## config.mk

```make
export PLATFORM = asap7
export DESIGN_NAME = irq_fifo_flat
export DESIGN_NICKNAME = d
export VERILOG_FILES = /design/src/rtl/irq_fifo_if.sv /design/src/rtl/irq_fifo.sv /design/src/flat_wrapper.sv
export SDC_FILE = /design/constraint.sdc
export NUM_CORES = 1
export LEC_CHECK = 0
export BUFFER_PORTS_ARGS = -buffer_cell BUFx2_ASAP7_75t_R
export CORE_MARGIN = 3
export CORE_UTILIZATION = 40
export CORNER = WC
export DETAILED_ROUTE_END_ITERATION = 8
export PLACE_DENSITY_LB_ADDON = 0.15
export SLEW_MARGIN = 25
export SYNTH_ARGS = -nofsm -noshare
export SYNTH_HDL_FRONTEND = slang
export SYNTH_SLANG_ARGS = --single-unit
```

## constraint.sdc

```tcl
# times in ps, capacitances in fF
create_clock -name clk -period 510 [get_ports clk]
set_input_delay 51 -clock clk [delete_from_list [all_inputs] [get_ports clk]]
set_output_delay 51 -clock clk [all_outputs]
set_load 10 [all_outputs]
```

## src/rtl/irq_fifo_if.sv

```systemverilog
// Bundle of the receive-unit push side and the processor pop/status side of irq_fifo.
// The slave modport is the queue itself; the master modport is whoever drives and observes it.
interface irq_fifo_if #(
  parameter int PTR_W = 4
);
  logic [13:0]    irq_fifo_data;
  logic           irq_fifo_data_valid;
  logic           irq_fifo_irq_valid;
  logic           data_pop;
  logic           irq_pop;
  logic           ovf_clr;
  logic [13:0]    data_head;
  logic [13:0]    irq_head;
  logic [PTR_W:0] data_count;
  logic [PTR_W:0] irq_count;
  logic           data_irq;
  logic           irq_irq;
  logic [1:0]     ovf;

  modport master (
    output irq_fifo_data, irq_fifo_data_valid, irq_fifo_irq_valid,
    output data_pop, irq_pop, ovf_clr,
    input  data_head, irq_head, data_count, irq_count, data_irq, irq_irq, ovf
  );

  modport slave (
    input  irq_fifo_data, irq_fifo_data_valid, irq_fifo_irq_valid,
    input  data_pop, irq_pop, ovf_clr,
    output data_head, irq_head, data_count, irq_count, data_irq, irq_irq, ovf
  );
endinterface

```

## src/rtl/irq_fifo.sv

```systemverilog
// Two independent circular queues of 14-bit SPM addresses (index 0 = data completions,
// index 1 = remote interrupts) with level interrupts and sticky overflow flags.
module irq_fifo #(
  parameter int DEPTH = 16,
  parameter int PTR_W = 4
) (
  input  logic       clk,
  input  logic       reset,
  irq_fifo_if.slave  ifc
);

  localparam int DATA_W = 14;
  localparam logic [PTR_W:0] FULL_CNT = (PTR_W+1)'(DEPTH);

  logic [1:0]        push_req;
  logic [1:0]        pop_req;
  logic [1:0]        push_ok;
  logic [1:0]        pop_ok;
  logic [PTR_W-1:0]  wr_ptr_q [2];
  logic [PTR_W-1:0]  wr_ptr_d [2];
  logic [PTR_W-1:0]  rd_ptr_q [2];
  logic [PTR_W-1:0]  rd_ptr_d [2];
  logic [PTR_W:0]    count_q  [2];
  logic [PTR_W:0]    count_d  [2];
  logic [1:0]        ovf_q;
  logic [1:0]        ovf_d;
  logic [DATA_W-1:0] mem_q [2][DEPTH];
  logic [DATA_W-1:0] head  [2];

  assign push_req = {ifc.irq_fifo_irq_valid, ifc.irq_fifo_data_valid};
  assign pop_req  = {ifc.irq_pop, ifc.data_pop};

  always_comb begin
    pop_ok = '0;
    for (int q = 0; q < 2; q++) begin
      pop_ok[q] = pop_req[q] && (count_q[q] != '0);
    end
  end

  // A full queue still accepts a push when the head leaves in the same cycle.
  always_comb begin
    push_ok = '0;
    ovf_d   = ovf_q;
    if (ifc.ovf_clr) ovf_d = '0;
    for (int q = 0; q < 2; q++) begin
      wr_ptr_d[q] = wr_ptr_q[q];
      rd_ptr_d[q] = rd_ptr_q[q];
      count_d[q]  = count_q[q];
      push_ok[q]  = push_req[q] && ((count_q[q] != FULL_CNT) || pop_ok[q]);
      if (push_req[q] && !push_ok[q]) ovf_d[q] = 1'b1;
      if (push_ok[q]) wr_ptr_d[q] = wr_ptr_q[q] + 1'b1;
      if (pop_ok[q])  rd_ptr_d[q] = rd_ptr_q[q] + 1'b1;
      case ({push_ok[q], pop_ok[q]})
        2'b10:   count_d[q] = count_q[q] + 1'b1;
        2'b01:   count_d[q] = count_q[q] - 1'b1;
        default: count_d[q] = count_q[q];
      endcase
    end
  end

  always_ff @(posedge clk or negedge reset) begin
    if (!reset) begin
      for (int q = 0; q < 2; q++) begin
        wr_ptr_q[q] <= '0;
        rd_ptr_q[q] <= '0;
        count_q[q]  <= '0;
      end
      ovf_q <= '0;
    end else begin
      for (int q = 0; q < 2; q++) begin
        wr_ptr_q[q] <= wr_ptr_d[q];
        rd_ptr_q[q] <= rd_ptr_d[q];
        count_q[q]  <= count_d[q];
      end
      ovf_q <= ovf_d;
    end
  end

  // Storage is deliberately left out of reset; the zero count masks stale words.
  always_ff @(posedge clk) begin
    for (int q = 0; q < 2; q++) begin
      if (push_ok[q]) mem_q[q][wr_ptr_q[q]] <= ifc.irq_fifo_data;
    end
  end

  always_comb begin
    for (int q = 0; q < 2; q++) begin
      head[q] = (count_q[q] != '0) ? mem_q[q][rd_ptr_q[q]] : '0;
    end
  end

  assign ifc.data_head  = head[0];
  assign ifc.irq_head   = head[1];
  assign ifc.data_count = count_q[0];
  assign ifc.irq_count  = count_q[1];
  assign ifc.data_irq   = (count_q[0] != '0);
  assign ifc.irq_irq    = (count_q[1] != '0);
  assign ifc.ovf        = ovf_q;

endmodule

```

## src/flat_wrapper.sv

```systemverilog
// flat-port wrapper written by rule: the top's interface ports become plain ports
module irq_fifo_flat 
#(
  parameter int DEPTH = 16,
  parameter int PTR_W = 4
)
  (clk, reset, ifc_irq_fifo_data, ifc_irq_fifo_data_valid, ifc_irq_fifo_irq_valid, ifc_data_pop, ifc_irq_pop, ifc_ovf_clr, ifc_data_head, ifc_irq_head, ifc_data_count, ifc_irq_count, ifc_data_irq, ifc_irq_irq, ifc_ovf);
  irq_fifo_if #(.PTR_W(PTR_W)) ifc_i ();
  input  logic clk;
  input  logic reset;
  input wire logic [$bits(ifc_i.irq_fifo_data)-1:0] ifc_irq_fifo_data;
  input wire logic [$bits(ifc_i.irq_fifo_data_valid)-1:0] ifc_irq_fifo_data_valid;
  input wire logic [$bits(ifc_i.irq_fifo_irq_valid)-1:0] ifc_irq_fifo_irq_valid;
  input wire logic [$bits(ifc_i.data_pop)-1:0] ifc_data_pop;
  input wire logic [$bits(ifc_i.irq_pop)-1:0] ifc_irq_pop;
  input wire logic [$bits(ifc_i.ovf_clr)-1:0] ifc_ovf_clr;
  output wire logic [$bits(ifc_i.data_head)-1:0] ifc_data_head;
  output wire logic [$bits(ifc_i.irq_head)-1:0] ifc_irq_head;
  output wire logic [$bits(ifc_i.data_count)-1:0] ifc_data_count;
  output wire logic [$bits(ifc_i.irq_count)-1:0] ifc_irq_count;
  output wire logic [$bits(ifc_i.data_irq)-1:0] ifc_data_irq;
  output wire logic [$bits(ifc_i.irq_irq)-1:0] ifc_irq_irq;
  output wire logic [$bits(ifc_i.ovf)-1:0] ifc_ovf;
  assign ifc_i.irq_fifo_data = ifc_irq_fifo_data;
  assign ifc_i.irq_fifo_data_valid = ifc_irq_fifo_data_valid;
  assign ifc_i.irq_fifo_irq_valid = ifc_irq_fifo_irq_valid;
  assign ifc_i.data_pop = ifc_data_pop;
  assign ifc_i.irq_pop = ifc_irq_pop;
  assign ifc_i.ovf_clr = ifc_ovf_clr;
  assign ifc_data_head = ifc_i.data_head;
  assign ifc_irq_head = ifc_i.irq_head;
  assign ifc_data_count = ifc_i.data_count;
  assign ifc_irq_count = ifc_i.irq_count;
  assign ifc_data_irq = ifc_i.data_irq;
  assign ifc_irq_irq = ifc_i.irq_irq;
  assign ifc_ovf = ifc_i.ovf;
  irq_fifo #(.DEPTH(DEPTH), .PTR_W(PTR_W)) u_core (.clk(clk), .reset(reset), .ifc(ifc_i));
endmodule
```

## asap7_excerpts/config.mk

```make
# Excerpt of asap7/config.mk
# The design's config.mk overrides what is set with ?=.
export DONT_USE_CELLS          = *x1p*_ASAP7* *xp*_ASAP7*
export DONT_USE_CELLS          += SDF* ICG*
export MIN_ROUTING_LAYER       ?= M2
export MIN_CLK_ROUTING_LAYER   ?= M4
export MAX_ROUTING_LAYER       ?= M7
```

## asap7_excerpts/tech.lef

```lef
# Excerpt of asap7/lef/asap7_tech_1x_201209.lef
LAYER M1
  TYPE ROUTING ;
  DIRECTION VERTICAL ;
  PITCH 0.036 ;
  WIDTH 0.018 ;
END M1
LAYER M2
  TYPE ROUTING ;
  DIRECTION HORIZONTAL ;
  WIDTH 0.018 ;
  PITCH 0.045 0.036 ;
END M2
LAYER M3
  TYPE ROUTING ;
  DIRECTION VERTICAL ;
  PITCH 0.036 ;
  WIDTH 0.018 ;
END M3
LAYER M4
  TYPE ROUTING ;
  DIRECTION HORIZONTAL ;
  PITCH 0.048 ;
  WIDTH 0.024 ;
END M4
LAYER M5
  TYPE ROUTING ;
  DIRECTION VERTICAL ;
  PITCH 0.048 ;
  WIDTH 0.024 ;
END M5
LAYER M6
  TYPE ROUTING ;
  DIRECTION HORIZONTAL ;
  PITCH 0.064 ;
  WIDTH 0.032 ;
END M6
LAYER M7
  TYPE ROUTING ;
  DIRECTION VERTICAL ;
  PITCH 0.064 ;
  WIDTH 0.032 ;
  TYPE ROUTING ;
  DIRECTION VERTICAL ;
END M7
# Excerpt of asap7/lef/asap7sc7p5t_28_R_1x_220121a.lef
SITE asap7sc7p5t
  CLASS CORE ;
  SIZE 0.054 BY 0.270 ;
END asap7sc7p5t
```

## asap7_excerpts/setRC.tcl

```tcl
# Excerpt of asap7/setRC.tcl
# Resistance in kohm and capacitance in fF, per um of wire. Final timing uses extracted values instead.
set_layer_rc -layer M2 -resistance 4.62311E-02 -capacitance 1.84542E-01
set_layer_rc -layer M3 -resistance 3.63251E-02 -capacitance 1.53955E-01
set_layer_rc -layer M4 -resistance 2.03083E-02 -capacitance 1.89434E-01
set_layer_rc -layer M5 -resistance 1.93005E-02 -capacitance 1.71593E-01
set_layer_rc -layer M6 -resistance 1.18619E-02 -capacitance 1.76146E-01
set_layer_rc -layer M7 -resistance 1.25311E-02 -capacitance 1.47030E-01
set_wire_rc -signal -resistance 3.23151E-02 -capacitance 1.73323E-01
set_wire_rc -clock -resistance 5.13971E-02 -capacitance 1.44549E-01
```

## asap7_excerpts/cells.lib

```liberty
/* Excerpt of the cell library that the flow read, with its values unchanged. Cells: for some kinds
   of gate, the type with the most instances after synthesis (run 1). It also covers part of the
   worst setup path after layout (run 1). Some of that path's arcs have their delay table, with only
   the index points near the path's slews and loads. Of an arc's conditions, only those that set its
   delay on the path are kept. All files have the units and conditions of the first. Everything else
   is left out. */
/* asap7/lib/NLDM/asap7sc7p5t_AO_RVT_SS_nldm_211120.lib.gz */
library (asap7sc7p5t_AO_RVT_SS_nldm_211120) {
  delay_model : table_lookup;
  capacitive_load_unit (1,ff);
  leakage_power_unit : "1pW";
  time_unit : "1ps";
  voltage_unit : "1V";
  nom_temperature : 100;
  nom_voltage : 0.63;
  operating_conditions (PVT_0P63V_100C) {
    process : 1;
    temperature : 100;
    voltage : 0.63;
  }
  lu_table_template (delay_template_7x7_x1) {
    variable_1 : input_net_transition;
    variable_2 : total_output_net_capacitance;
  }
  cell (AO21x1_ASAP7_75t_R) {
    area : 0.08748;
    leakage_power () {
      value : 1595.57;
    }
    pin (Y) {
      direction : output;
      function : "(A1 * A2) + (B)";
      max_capacitance : 46.08;
      timing () {
        related_pin : "B";
        timing_sense : positive_unate;
        timing_type : combinational;
        when : "(!A1 * A2)";
        cell_rise (delay_template_7x7_x1) {
          index_1 ("20, 40");
          index_2 ("1.44, 2.88, 5.76");
          values ( \
            "29.9268, 39.3891, 57.9067", \
            "35.6699, 45.143, 63.7159" \
          );
        }
        cell_fall (delay_template_7x7_x1) {
          index_1 ("10, 20");
          index_2 ("0.72, 1.44, 2.88");
          values ( \
            "32.5565, 37.1781, 45.1118", \
            "34.9007, 39.5338, 47.4676" \
          );
        }
      }
    }
    pin (A1) {
      direction : input;
      capacitance : 0.514506;
    }
    pin (A2) {
      direction : input;
      capacitance : 0.528252;
    }
    pin (B) {
      direction : input;
      capacitance : 0.529141;
    }
  }
}
/* asap7/lib/NLDM/asap7sc7p5t_INVBUF_RVT_SS_nldm_220122.lib.gz */
library (asap7sc7p5t_INVBUF_RVT_SS_nldm_211120) {
  lu_table_template (delay_template_7x7_x1) {
    variable_1 : input_net_transition;
    variable_2 : total_output_net_capacitance;
  }
  cell (BUFx2_ASAP7_75t_R) {
    area : 0.0729;
    leakage_power () {
      value : 1885.9;
    }
    pin (Y) {
      direction : output;
      function : "A";
      max_capacitance : 92.16;
    }
    pin (A) {
      direction : input;
      capacitance : 0.5065;
    }
  }
  cell (BUFx6f_ASAP7_75t_R) {
    area : 0.1458;
    pin (Y) {
      direction : output;
      function : "A";
      max_capacitance : 184.32;
      timing () {
        related_pin : "A";
        timing_sense : positive_unate;
        timing_type : combinational;
        cell_rise (delay_template_7x7_x1) {
          index_1 ("40, 80");
          index_2 ("2.88, 5.76, 11.52");
          values ( \
            "32.6793, 36.4116, 43.1712", \
            "41.9632, 45.89, 52.7456" \
          );
        }
      }
    }
    pin (A) {
      direction : input;
      capacitance : 1.11924;
    }
  }
}
/* asap7/lib/NLDM/asap7sc7p5t_SEQ_RVT_SS_nldm_220123.lib */
library (asap7sc7p5t_SEQ_RVT_SS_nldm_220123) {
  lu_table_template (delay_template_7x7) {
    variable_1 : input_net_transition;
    variable_2 : total_output_net_capacitance;
  }
  cell (DFFASRHQNx1_ASAP7_75t_R) {
    area : 0.37908;
    pin (QN) {
      direction : output;
      function : "IQN";
      max_capacitance : 46.08;
      timing () {
        related_pin : "CLK";
        timing_sense : non_unate;
        timing_type : rising_edge;
        cell_fall (delay_template_7x7) {
          index_1 ("10, 20, 40");
          index_2 ("0.72, 1.44, 2.88");
          values ( \
            "82.1774, 91.5516, 105.75", \
            "85.879, 95.2297, 109.433", \
            "92.7843, 102.134, 116.347" \
          );
        }
      }
    }
    pin (CLK) {
      direction : input;
      capacitance : 0.433982;
    }
    pin (D) {
      direction : input;
      capacitance : 0.527811;
    }
    pin (RESETN) {
      direction : input;
      capacitance : 0.704025;
    }
    pin (SETN) {
      direction : input;
      capacitance : 1.02641;
    }
    ff (IQN,IQNN) {
      clear : "!SETN";
      clocked_on : "CLK";
      next_state : "!D";
      preset : "!RESETN";
    }
  }
  cell (DFFHQNx1_ASAP7_75t_R) {
    area : 0.2916;
    leakage_power () {
      value : 3148.24;
    }
    pin (QN) {
      direction : output;
      function : "IQN";
      max_capacitance : 46.08;
    }
    pin (CLK) {
      direction : input;
      capacitance : 0.446638;
    }
    pin (D) {
      direction : input;
      capacitance : 0.524726;
    }
    ff (IQN,IQNN) {
      clocked_on : "CLK";
      next_state : "!D";
    }
  }
}
/* asap7/lib/NLDM/asap7sc7p5t_SIMPLE_RVT_SS_nldm_211120.lib.gz */
library (asap7sc7p5t_SIMPLE_RVT_SS_nldm_211120) {
  lu_table_template (delay_template_7x7_x1) {
    variable_1 : input_net_transition;
    variable_2 : total_output_net_capacitance;
  }
  cell (AND2x2_ASAP7_75t_R) {
    area : 0.08748;
    leakage_power () {
      value : 2258.46;
    }
    pin (Y) {
      direction : output;
      function : "(A * B)";
      max_capacitance : 92.16;
    }
    pin (A) {
      direction : input;
      capacitance : 0.447496;
    }
    pin (B) {
      direction : input;
      capacitance : 0.490388;
    }
  }
  cell (AND3x1_ASAP7_75t_R) {
    area : 0.08748;
    pin (Y) {
      direction : output;
      function : "(A * B * C)";
      max_capacitance : 46.08;
      timing () {
        related_pin : "C";
        timing_sense : positive_unate;
        timing_type : combinational;
        cell_rise (delay_template_7x7_x1) {
          index_1 ("40, 80");
          index_2 ("0.72, 1.44, 2.88");
          values ( \
            "41.2338, 47.1267, 57.3482", \
            "47.3412, 53.3992, 63.8947" \
          );
        }
      }
    }
    pin (A) {
      direction : input;
      capacitance : 0.548668;
    }
    pin (B) {
      direction : input;
      capacitance : 0.511133;
    }
    pin (C) {
      direction : input;
      capacitance : 0.510343;
    }
  }
  cell (NOR2x1_ASAP7_75t_R) {
    area : 0.08748;
    leakage_power () {
      value : 1352.53;
    }
    pin (Y) {
      direction : output;
      function : "(!A * !B)";
      max_capacitance : 46.08;
    }
    pin (A) {
      direction : input;
      capacitance : 0.940205;
    }
    pin (B) {
      direction : input;
      capacitance : 0.955654;
    }
  }
}
```

Cells and area after synthesis (run 1), for the excerpt's cell types

Instances and area:

| cell                          | number | total area (um2) |
|---|---|---|
| AO21x1                        | 617    | 53.975 |
| NOR2x1                        | 456    | 39.891 |
| DFFHQNx1                      | 448    | 130.637 |
| AND2x2                        | 240    | 20.995 |
| BUFx2                         | 150    | 10.935 |
| AND3x1                        | 48     | 4.199 |
| DFFASRHQNx1                   | 28     | 10.614 |
| BUFx6f                        | 14     | 2.041 |
| types not in the excerpt (28) | 412    | 46.539 |
| total                         | 2413   | 319.827 |

Worst setup path after layout (run 1), arc by arc

With extracted wires. A load is pins plus wire; the timer also models wire resistance, so a delay can differ from the table's value at that load.

Kind: register -> output
Launch clock arrival: 144.7 ps

Arc by arc:

| cell        | arc       | transitions  | input wire delay (ps) | input slew (ps) | fanout | load (fF) | arc delay (ps) | output arrival (ps) |
|---|---|---|---|---|---|---|---|---|
| DFFASRHQNx1 | CLK -> QN | rise -> fall | 0.0                   | 23.7            | 2      | 1.79      | 100.0          | 244.6 |
| BUFx6f      | A -> Y    | fall -> fall | 0.1                   | 49.1            | 8      | 15.31     | 48.2           | 292.9 |
| BUFx6f      | A -> Y    | fall -> fall | 4.4                   | 39.1            | 21     | 13.33     | 44.7           | 342.0 |
| AND2x2      | A -> Y    | fall -> fall | 1.0                   | 32.3            | 1      | 0.75      | 37.2           | 380.1 |
| AO21x1      | B -> Y    | fall -> fall | 0.1                   | 12.2            | 1      | 1.27      | 36.6           | 416.8 |
| AOI22x1     | A2 -> Y   | fall -> rise | 0.1                   | 21.0            | 1      | 1.30      | 25.2           | 442.1 |
| AND3x1      | C -> Y    | rise -> rise | 0.2                   | 49.7            | 1      | 0.76      | 43.0           | 485.3 |
| AO21x1      | B -> Y    | rise -> rise | 0.1                   | 21.3            | 1      | 2.54      | 37.2           | 522.6 |
| BUFx6f      | A -> Y    | rise -> rise | 0.8                   | 44.4            | 1      | 10.75     | 42.3           | 565.7 |

Data arrival time: 567.8 ps
Data required time: 459.0 ps
Setup slack: -108.8 ps

==> impl_metrics.csv, run 1 <==
group,metric,value,unit
yosys,yosys.area_share.simple,0.233,
power_and_ir_drop,peakVddDrop,4.46,mV
critical_path,crit_type,"reg -> out",
final_layout,syn2layout_area_growth,10.6,%
yosys,seq_area_frac_synth,0.442,
outcome,status,"finished, violations left",
timing,rsz0062_at_grt,"yes",
clocking,cts_buffers,29,
final_layout,fin_nets,2540,
final_layout,fillers,3886,
yosys,synthAdderAreaFrac,0.00255,
drt,routed_wl,7.07,mm
outcome,violations,"setup timing",
clocking,tritoncts,"built",
critical_path,crit_path_start_kind,"flop",
drt,wl_m2,2.97,mm
drt,post_drt_wl_per_cell,2.53,um
critical_path,crit_fanout,21,
global_route,grt_pass1_vias,19000,
final_layout,multi_input_area,161,um^2
clocking,insertion_delay,145,ps
critical_path,cp_common_cell,"BUFx6f",
yosys,synth_xor_area_frac,0.00802,
floorplanning,die_y,34.3,um
final_layout,seqCellArea,141,um^2
yosys,avgSynthCellArea,0.133,um^2
final_layout,drive_gt1_frac,0.254,
floorplanning,pin_count,63,
timing,period_share,1.21,
yosys,synth_compound_area_frac,0.254,
yosys,syn_inst,2413,
timing,fmax,1620,MHz
timing,drv_slew,0,
timing,tns,-2918,ps
drt,wl_m3,3.64,mm
clocking,clk_pin_slew,24,ps
timing,hold_violations,0,
floorplanning,die_area,1170,um^2
yosys,ys_types,36,
drt,via_per_inst,7.41,
global_route,grt_util_all_layers,0.0690,
placement,globalplace.congestion,0.532,
floorplanning,core_area,785,um^2
final_layout,diodes,0,
power_and_ir_drop,power.static_leakage,4040,nW
drt,drtIter0Drc,407,
drt,ant_nets,0,
drt,m4WireLength,345,um
critical_path,rrSetupSlack,-27,ps
worst_hold_path,hold_path.class,"in -> reg",
clocking,cts.sinks,476,
timing,finClkSkew,16.6,ps
global_route,gr-total-overflow,0,
yosys,async_flop_share,0.0588,
drt,dr.pass1.iters,3,
placement,portBuffers,62,
critical_path,path_delay_family,"buffers and inverters",
yosys,synth-main-ff-cell,"DFFHQNx1",
clocking,root_buffer,"BUFx8",
run,maxCapViolCount,0,
clocking,h-tree-depth,1,
power_and_ir_drop,power.density,15500,nW/um^2
critical_path,cp.arrival,568,ps
global_route,grt_pass1_wl,10.6,mm
critical_path,cp.required,459,ps
global_route,grt_max_degree,36,
yosys,syn_area,320,um^2
yosys,ys_ff_latch,476,
critical_path,cp_cell_sequence,"BUFx6f > BUFx6f > AND2x2 > AO21x1 > AOI22x1 > AND3x1 > AO21x1 > BUFx6f",
critical_path,max_stage_delay,100,ps
drt,vias,20700,
critical_path,crit_path_end_kind,"output pin",
yosys,synth_warnings,1,
clocking,cts.path.max_buffers,3,
timing,setup_slack,-109,ps
timing,min_period,619,ps
timing,slew_headroom,0.297,
timing,tightestPinTransition,225,ps
final_layout,utilization,0.450,
drt,drc,0,
critical_path,slowest_stage,"DFFASRHQNx1",
floorplanning,placement_rows,103,
critical_path,cp_num_buf_inv,3,
timing,setup_viol,30,
yosys,synth_comb_area_leader,"compound AO/OA/AOI/OAI gates",
floorplanning,die_x,34.3,um
floorplanning,start_util,0.407,
placement,hpwl,4.58,mm
## layout make-up
class / instances / area share
Multi-Input combinational cell: 1690 / 0.455
Tap cell: 258 / 0.0213
Sequential cell: 476 / 0.399
Timing Repair Buffer: 254 / 0.0792
Clock buffer: 47 / 0.0345
Tie cell: 28 / 0.00346
Clock inverter: 4 / 0.00177
Inverter: 36 / 0.00511
## final timing paths
check	start	to	cells past startpoint
setup / recovery	u_core.rd_ptr_q[4]	ifc_data_head[9]	8
hold / removal	ifc_irq_fifo_irq_valid	u_core.wr_ptr_q[1]	4
setup reg to reg	u_core.ifc.data_count[2]	u_core.ifc.data_count[3]	10
hold reg to reg	u_core.mem_q[0][179]	u_core.mem_q[0][179]	1
max in group asynchronous	reset	u_core.rd_ptr_q[6]	8
min in group asynchronous	reset	u_core.rd_ptr_q[3]	6
## registers in the layout, summed over array words and instances, names as in the netlist
register / cells
u_core.ifc.data_count: 5
u_core.ifc.irq_count: 5
u_core.ifc.ovf: 2
u_core.mem_q: 448
u_core.rd_ptr_q: 8
u_core.wr_ptr_q: 8
## per-stage QoR
stage | power (mW) | cell area [um^2] | worst slack, ps | std cells | hold WS, ps
finish | 5.49 | 354 | -109 | 2793 | 8.95
global route | 5.69 | 354 | -133 | 2793 | 3.83
CTS | 5.48 | 350 | -117 | 2766 | 0.816
detailed placement | 4.61 | 330 | -19.6 | 2680 | 71.9
global placement | 4.60 | 330 | -14.6 | 2680 | 71.7
floorplan | 4.21 | 322 | -66.9 | 2440 | 22.8
## placed cells by master, fill, tap and decap left out, types with 30 or more instances in the layout
cell type  instances
AO21x1           604
NOR2x1           454
DFFHQNx1         448
AND2x2           228
BUFx2            124
BUFx6f            83
AOI21x1           56
AOI22x1           52
AND3x1            48
AO22x1            47
NAND2x1           33
OA21x2            31
INVx1             30
## timing repair
item / 4_1_cts / 5_1_grt
endpoints found under the hold margin: 73 / 51
gates resized for setup: 143 / 29
endpoints found under the setup margin: 32 / 112
cloned: 4 / 3
setup buffers: 10 / 6
hold buffers: 21 / 10
pin swaps: 16 / 3
## synth_stat cells, drive strengths merged (5+ instances only)
master / n / area (um^2)
OAI21: 5 / 0.583
AND2: 240 / 21.0
AO21: 617 / 54.0
AND5: 5 / 0.583
NAND2: 39 / 3.65
AOI21: 56 / 6.53
BUF: 210 / 17.6
INV: 36 / 1.57
AOI22: 52 / 7.58
AND3: 48 / 4.20
DFFHQN: 448 / 131
OR3: 6 / 0.525
OA21: 31 / 3.16
AND4: 28 / 2.89
OR2: 6 / 0.525
AO22: 61 / 8.00
DFFASRHQN: 28 / 10.6
XNOR2: 12 / 1.92
NOR2: 456 / 39.9
## where the power goes
group | leakage [nW] | internal [mW] | total, mW | switching (mW)
Clock | 267 | 0.397 | 0.706 | 0.309
Combinational | 2300 | 1.44 | 2.78 | 1.33
Sequential | 1480 | 1.71 | 2.01 | 0.302
Total | 4040 | 3.54 | 5.49 | 1.95
## tightest hold or removal path: stages
cell and delay (ps):
BUFx2 22, BUFx2 46, AND2x2 41, NOR2x1 16
## per-layer routing
layer | vias to the layer above | global-route usage | share of wire
M7 | - | 0 | 0
M4 | 94 | 0.00958 | 0.049
M1 | 8275 | - | -
M6 | 0 | 0 | 0
M2 | 11700 | 0.159 | 0.42
M5 | 0 | 0.00801 | 0.016
M3 | 626 | 0.153 | 0.51
## cell families (layout without fill, tap and decap cells)
logic type,Yosys count,count (layout)
compound gates,832,832
xor+xnor,16,16
fa+ha+maj,4,4
buf+inv,246,341
flops,476,476
other cells,1,28
simple gates,838,838
(Power assumes the default switching activity.)
==> inputs of run 2 (changes only) <==
clock period = 790 ps   (was 510 ps; I/O delays follow)
==> run 2 against run 1 <==
Against the previous run:
- the run now ends clean
- first-iteration DRC count down 14%
- flip-flop and latch count unchanged
- core utilization fell by 1.9 points
- cell count shrank 3.4%
- routed wire length is 1.0% lower
- largest cell class unchanged
- largest power group unchanged
==> impl_metrics.csv, run 2 (synthesis results as in run 1) <==
group,metric,value,unit
worst_hold_path,hold_path.class,"in -> reg",
final_layout,layout_common_cells,"AO21x1, NOR2x1, DFFHQNx1, AND2x2, BUFx2",
power_and_ir_drop,power.density,9970,nW/um^2
final_layout,largest_reg_flops,448,
placement,globalplace.congestion,0.557,
critical_path,cp.arrival,685,ps
floorplanning,die_x,34.3,um
clocking,root_buffer,"BUFx8",
clocking,cts_setup_buffers,0,
outcome,status,"finished clean",
power_and_ir_drop,peakVddDrop,2.89,mV
clocking,tritoncts,"built",
final_layout,utilization,0.432,
drt,vias,20400,
final_layout,fin_nets,2443,
critical_path,crit_type,"reg -> out",
timing,min_period,764,ps
timing,tns,0,ps
floorplanning,placement_rows,103,
drt,via_per_inst,7.56,
global_route,grt_pass1_vias,18500,
critical_path,cp_cell_sequence,"BUFx6f > BUFx16f > BUFx16f > AND2x2 > AO21x1 > AOI22x1 > AND3x1 > AO21x1 > BUFx2",
global_route,gr-total-overflow,0,
timing,slew_headroom,0.276,
floorplanning,start_util,0.407,
run,maxCapViolCount,0,
floorplanning,core_area,785,um^2
drt,drc,0,
final_layout,syn2layout_area_growth,5.99,%
timing,fmax,1310,MHz
placement,hpwl,4.43,mm
clocking,insertion_delay,145,ps
final_layout,fillers,3854,
critical_path,crit_fanout,50,
clocking,clk_pin_slew,25,ps
clocking,cts.sinks,476,
clocking,cts-resized-gates,0,
final_layout,drive_gt1_frac,0.210,
clocking,h-tree-depth,1,
floorplanning,die_y,34.3,um
placement,portBuffers,62,
global_route,grt_max_degree,115,
power_and_ir_drop,power.static_leakage,3720,nW
critical_path,path_delay_family,"buffers and inverters",
timing,finClkSkew,15.2,ps
timing,period_share,0.967,
global_route,grt_util_all_layers,0.0692,
drt,dr.pass1.iters,4,
drt,drtIter0Drc,348,
worst_hold_path,min_path_cells,3,
clocking,cts_buffers,28,
clocking,cts.path.max_buffers,3,
critical_path,cp.required,711,ps
critical_path,crit_path_end_kind,"output pin",
critical_path,max_stage_delay,115,ps
critical_path,cp_num_buf_inv,4,
final_layout,diodes,0,
drt,post_drt_wl_per_cell,2.59,um
global_route,grt_pass1_wl,10.6,mm
timing,setup_viol,0,
timing,hold_violations,0,
floorplanning,pin_count,63,
critical_path,rr_worst_depth,10,
timing,rsz0062_at_grt,"no",
drt,routed_wl,6.99,mm
timing,drv_slew,0,
timing,tightestPinTransition,232,ps
final_layout,final_common_cell,"AO21x1",
critical_path,slowest_stage,"DFFASRHQNx1",
floorplanning,die_area,1170,um^2
drt,ant_nets,0,
critical_path,cp.depth,9,
critical_path,crit_path_start_kind,"flop",
[run 2: tightest hold or removal path, stage by stage]
cell and delay [ps]:
BUFx2 41, XOR2x2 43, AOI21x1 12
[run 2: worst paths after layout]
kind / to / start / slack (ps)
setup / recovery: ifc_irq_head[4] / u_core.rd_ptr_q[0] / 26
hold / removal: u_core.ifc.data_count[0] / ifc_irq_fifo_data_valid / 8
setup reg to reg: u_core.ifc.data_count[3] / u_core.ifc.data_count[4] / 160
hold reg to reg: u_core.mem_q[0][405] / u_core.mem_q[0][405] / 77
max in group asynchronous: u_core.ifc.data_count[0] / reset / 720
min in group asynchronous: u_core.ifc.irq_count[0] / reset / 13
[run 2: timing repair]
item	in CTS	in global routing
setup endpoints to repair	0	0
endpoints found under the hold margin	84	14
hold buffers	13	4
[run 2: report_power, final]
part | switching [mW] | total, mW | internal (mW)
logic | 0.825 | 1.63 | 0.807
registers | 0.202 | 1.30 | 1.10
clock network | 0.200 | 0.443 | 0.242
total | 1.23 | 3.38 | 2.15
[run 2: metal layers]
layer  share of wire  wire, um  track usage
M2              0.41      2880        0.157
M3              0.51      3600        0.154
M4             0.058       405       0.0118
M5             0.016       110      0.00775
M6                 0         0            0
M7                 0         0            0
[run 2: stage by stage]
stage	setup slack (ps)	power (mW)	cells	hold slack, ps	cell area [um^2]
finish	26.0	3.38	2698	7.79	339
global route	0.645	3.51	2698	0.541	339
CTS	39.7	3.38	2672	0.740	334
detailed placement	170	2.94	2607	77.0	321
global placement	174	2.92	2597	76.3	319
floorplan	199	2.71	2440	50.8	321
[run 2: layout make-up]
type	count	area, um^2	share of cell area
Inverter	36	1.66	0.00490
Clock buffer	43	11.4	0.0338
Tap cell	258	7.52	0.0222
Clock inverter	9	0.729	0.00215
Timing Repair Buffer	158	15.8	0.0468
Sequential cell	476	141	0.417
Tie cell	28	1.22	0.00361
Multi-Input combinational cell	1690	159	0.470
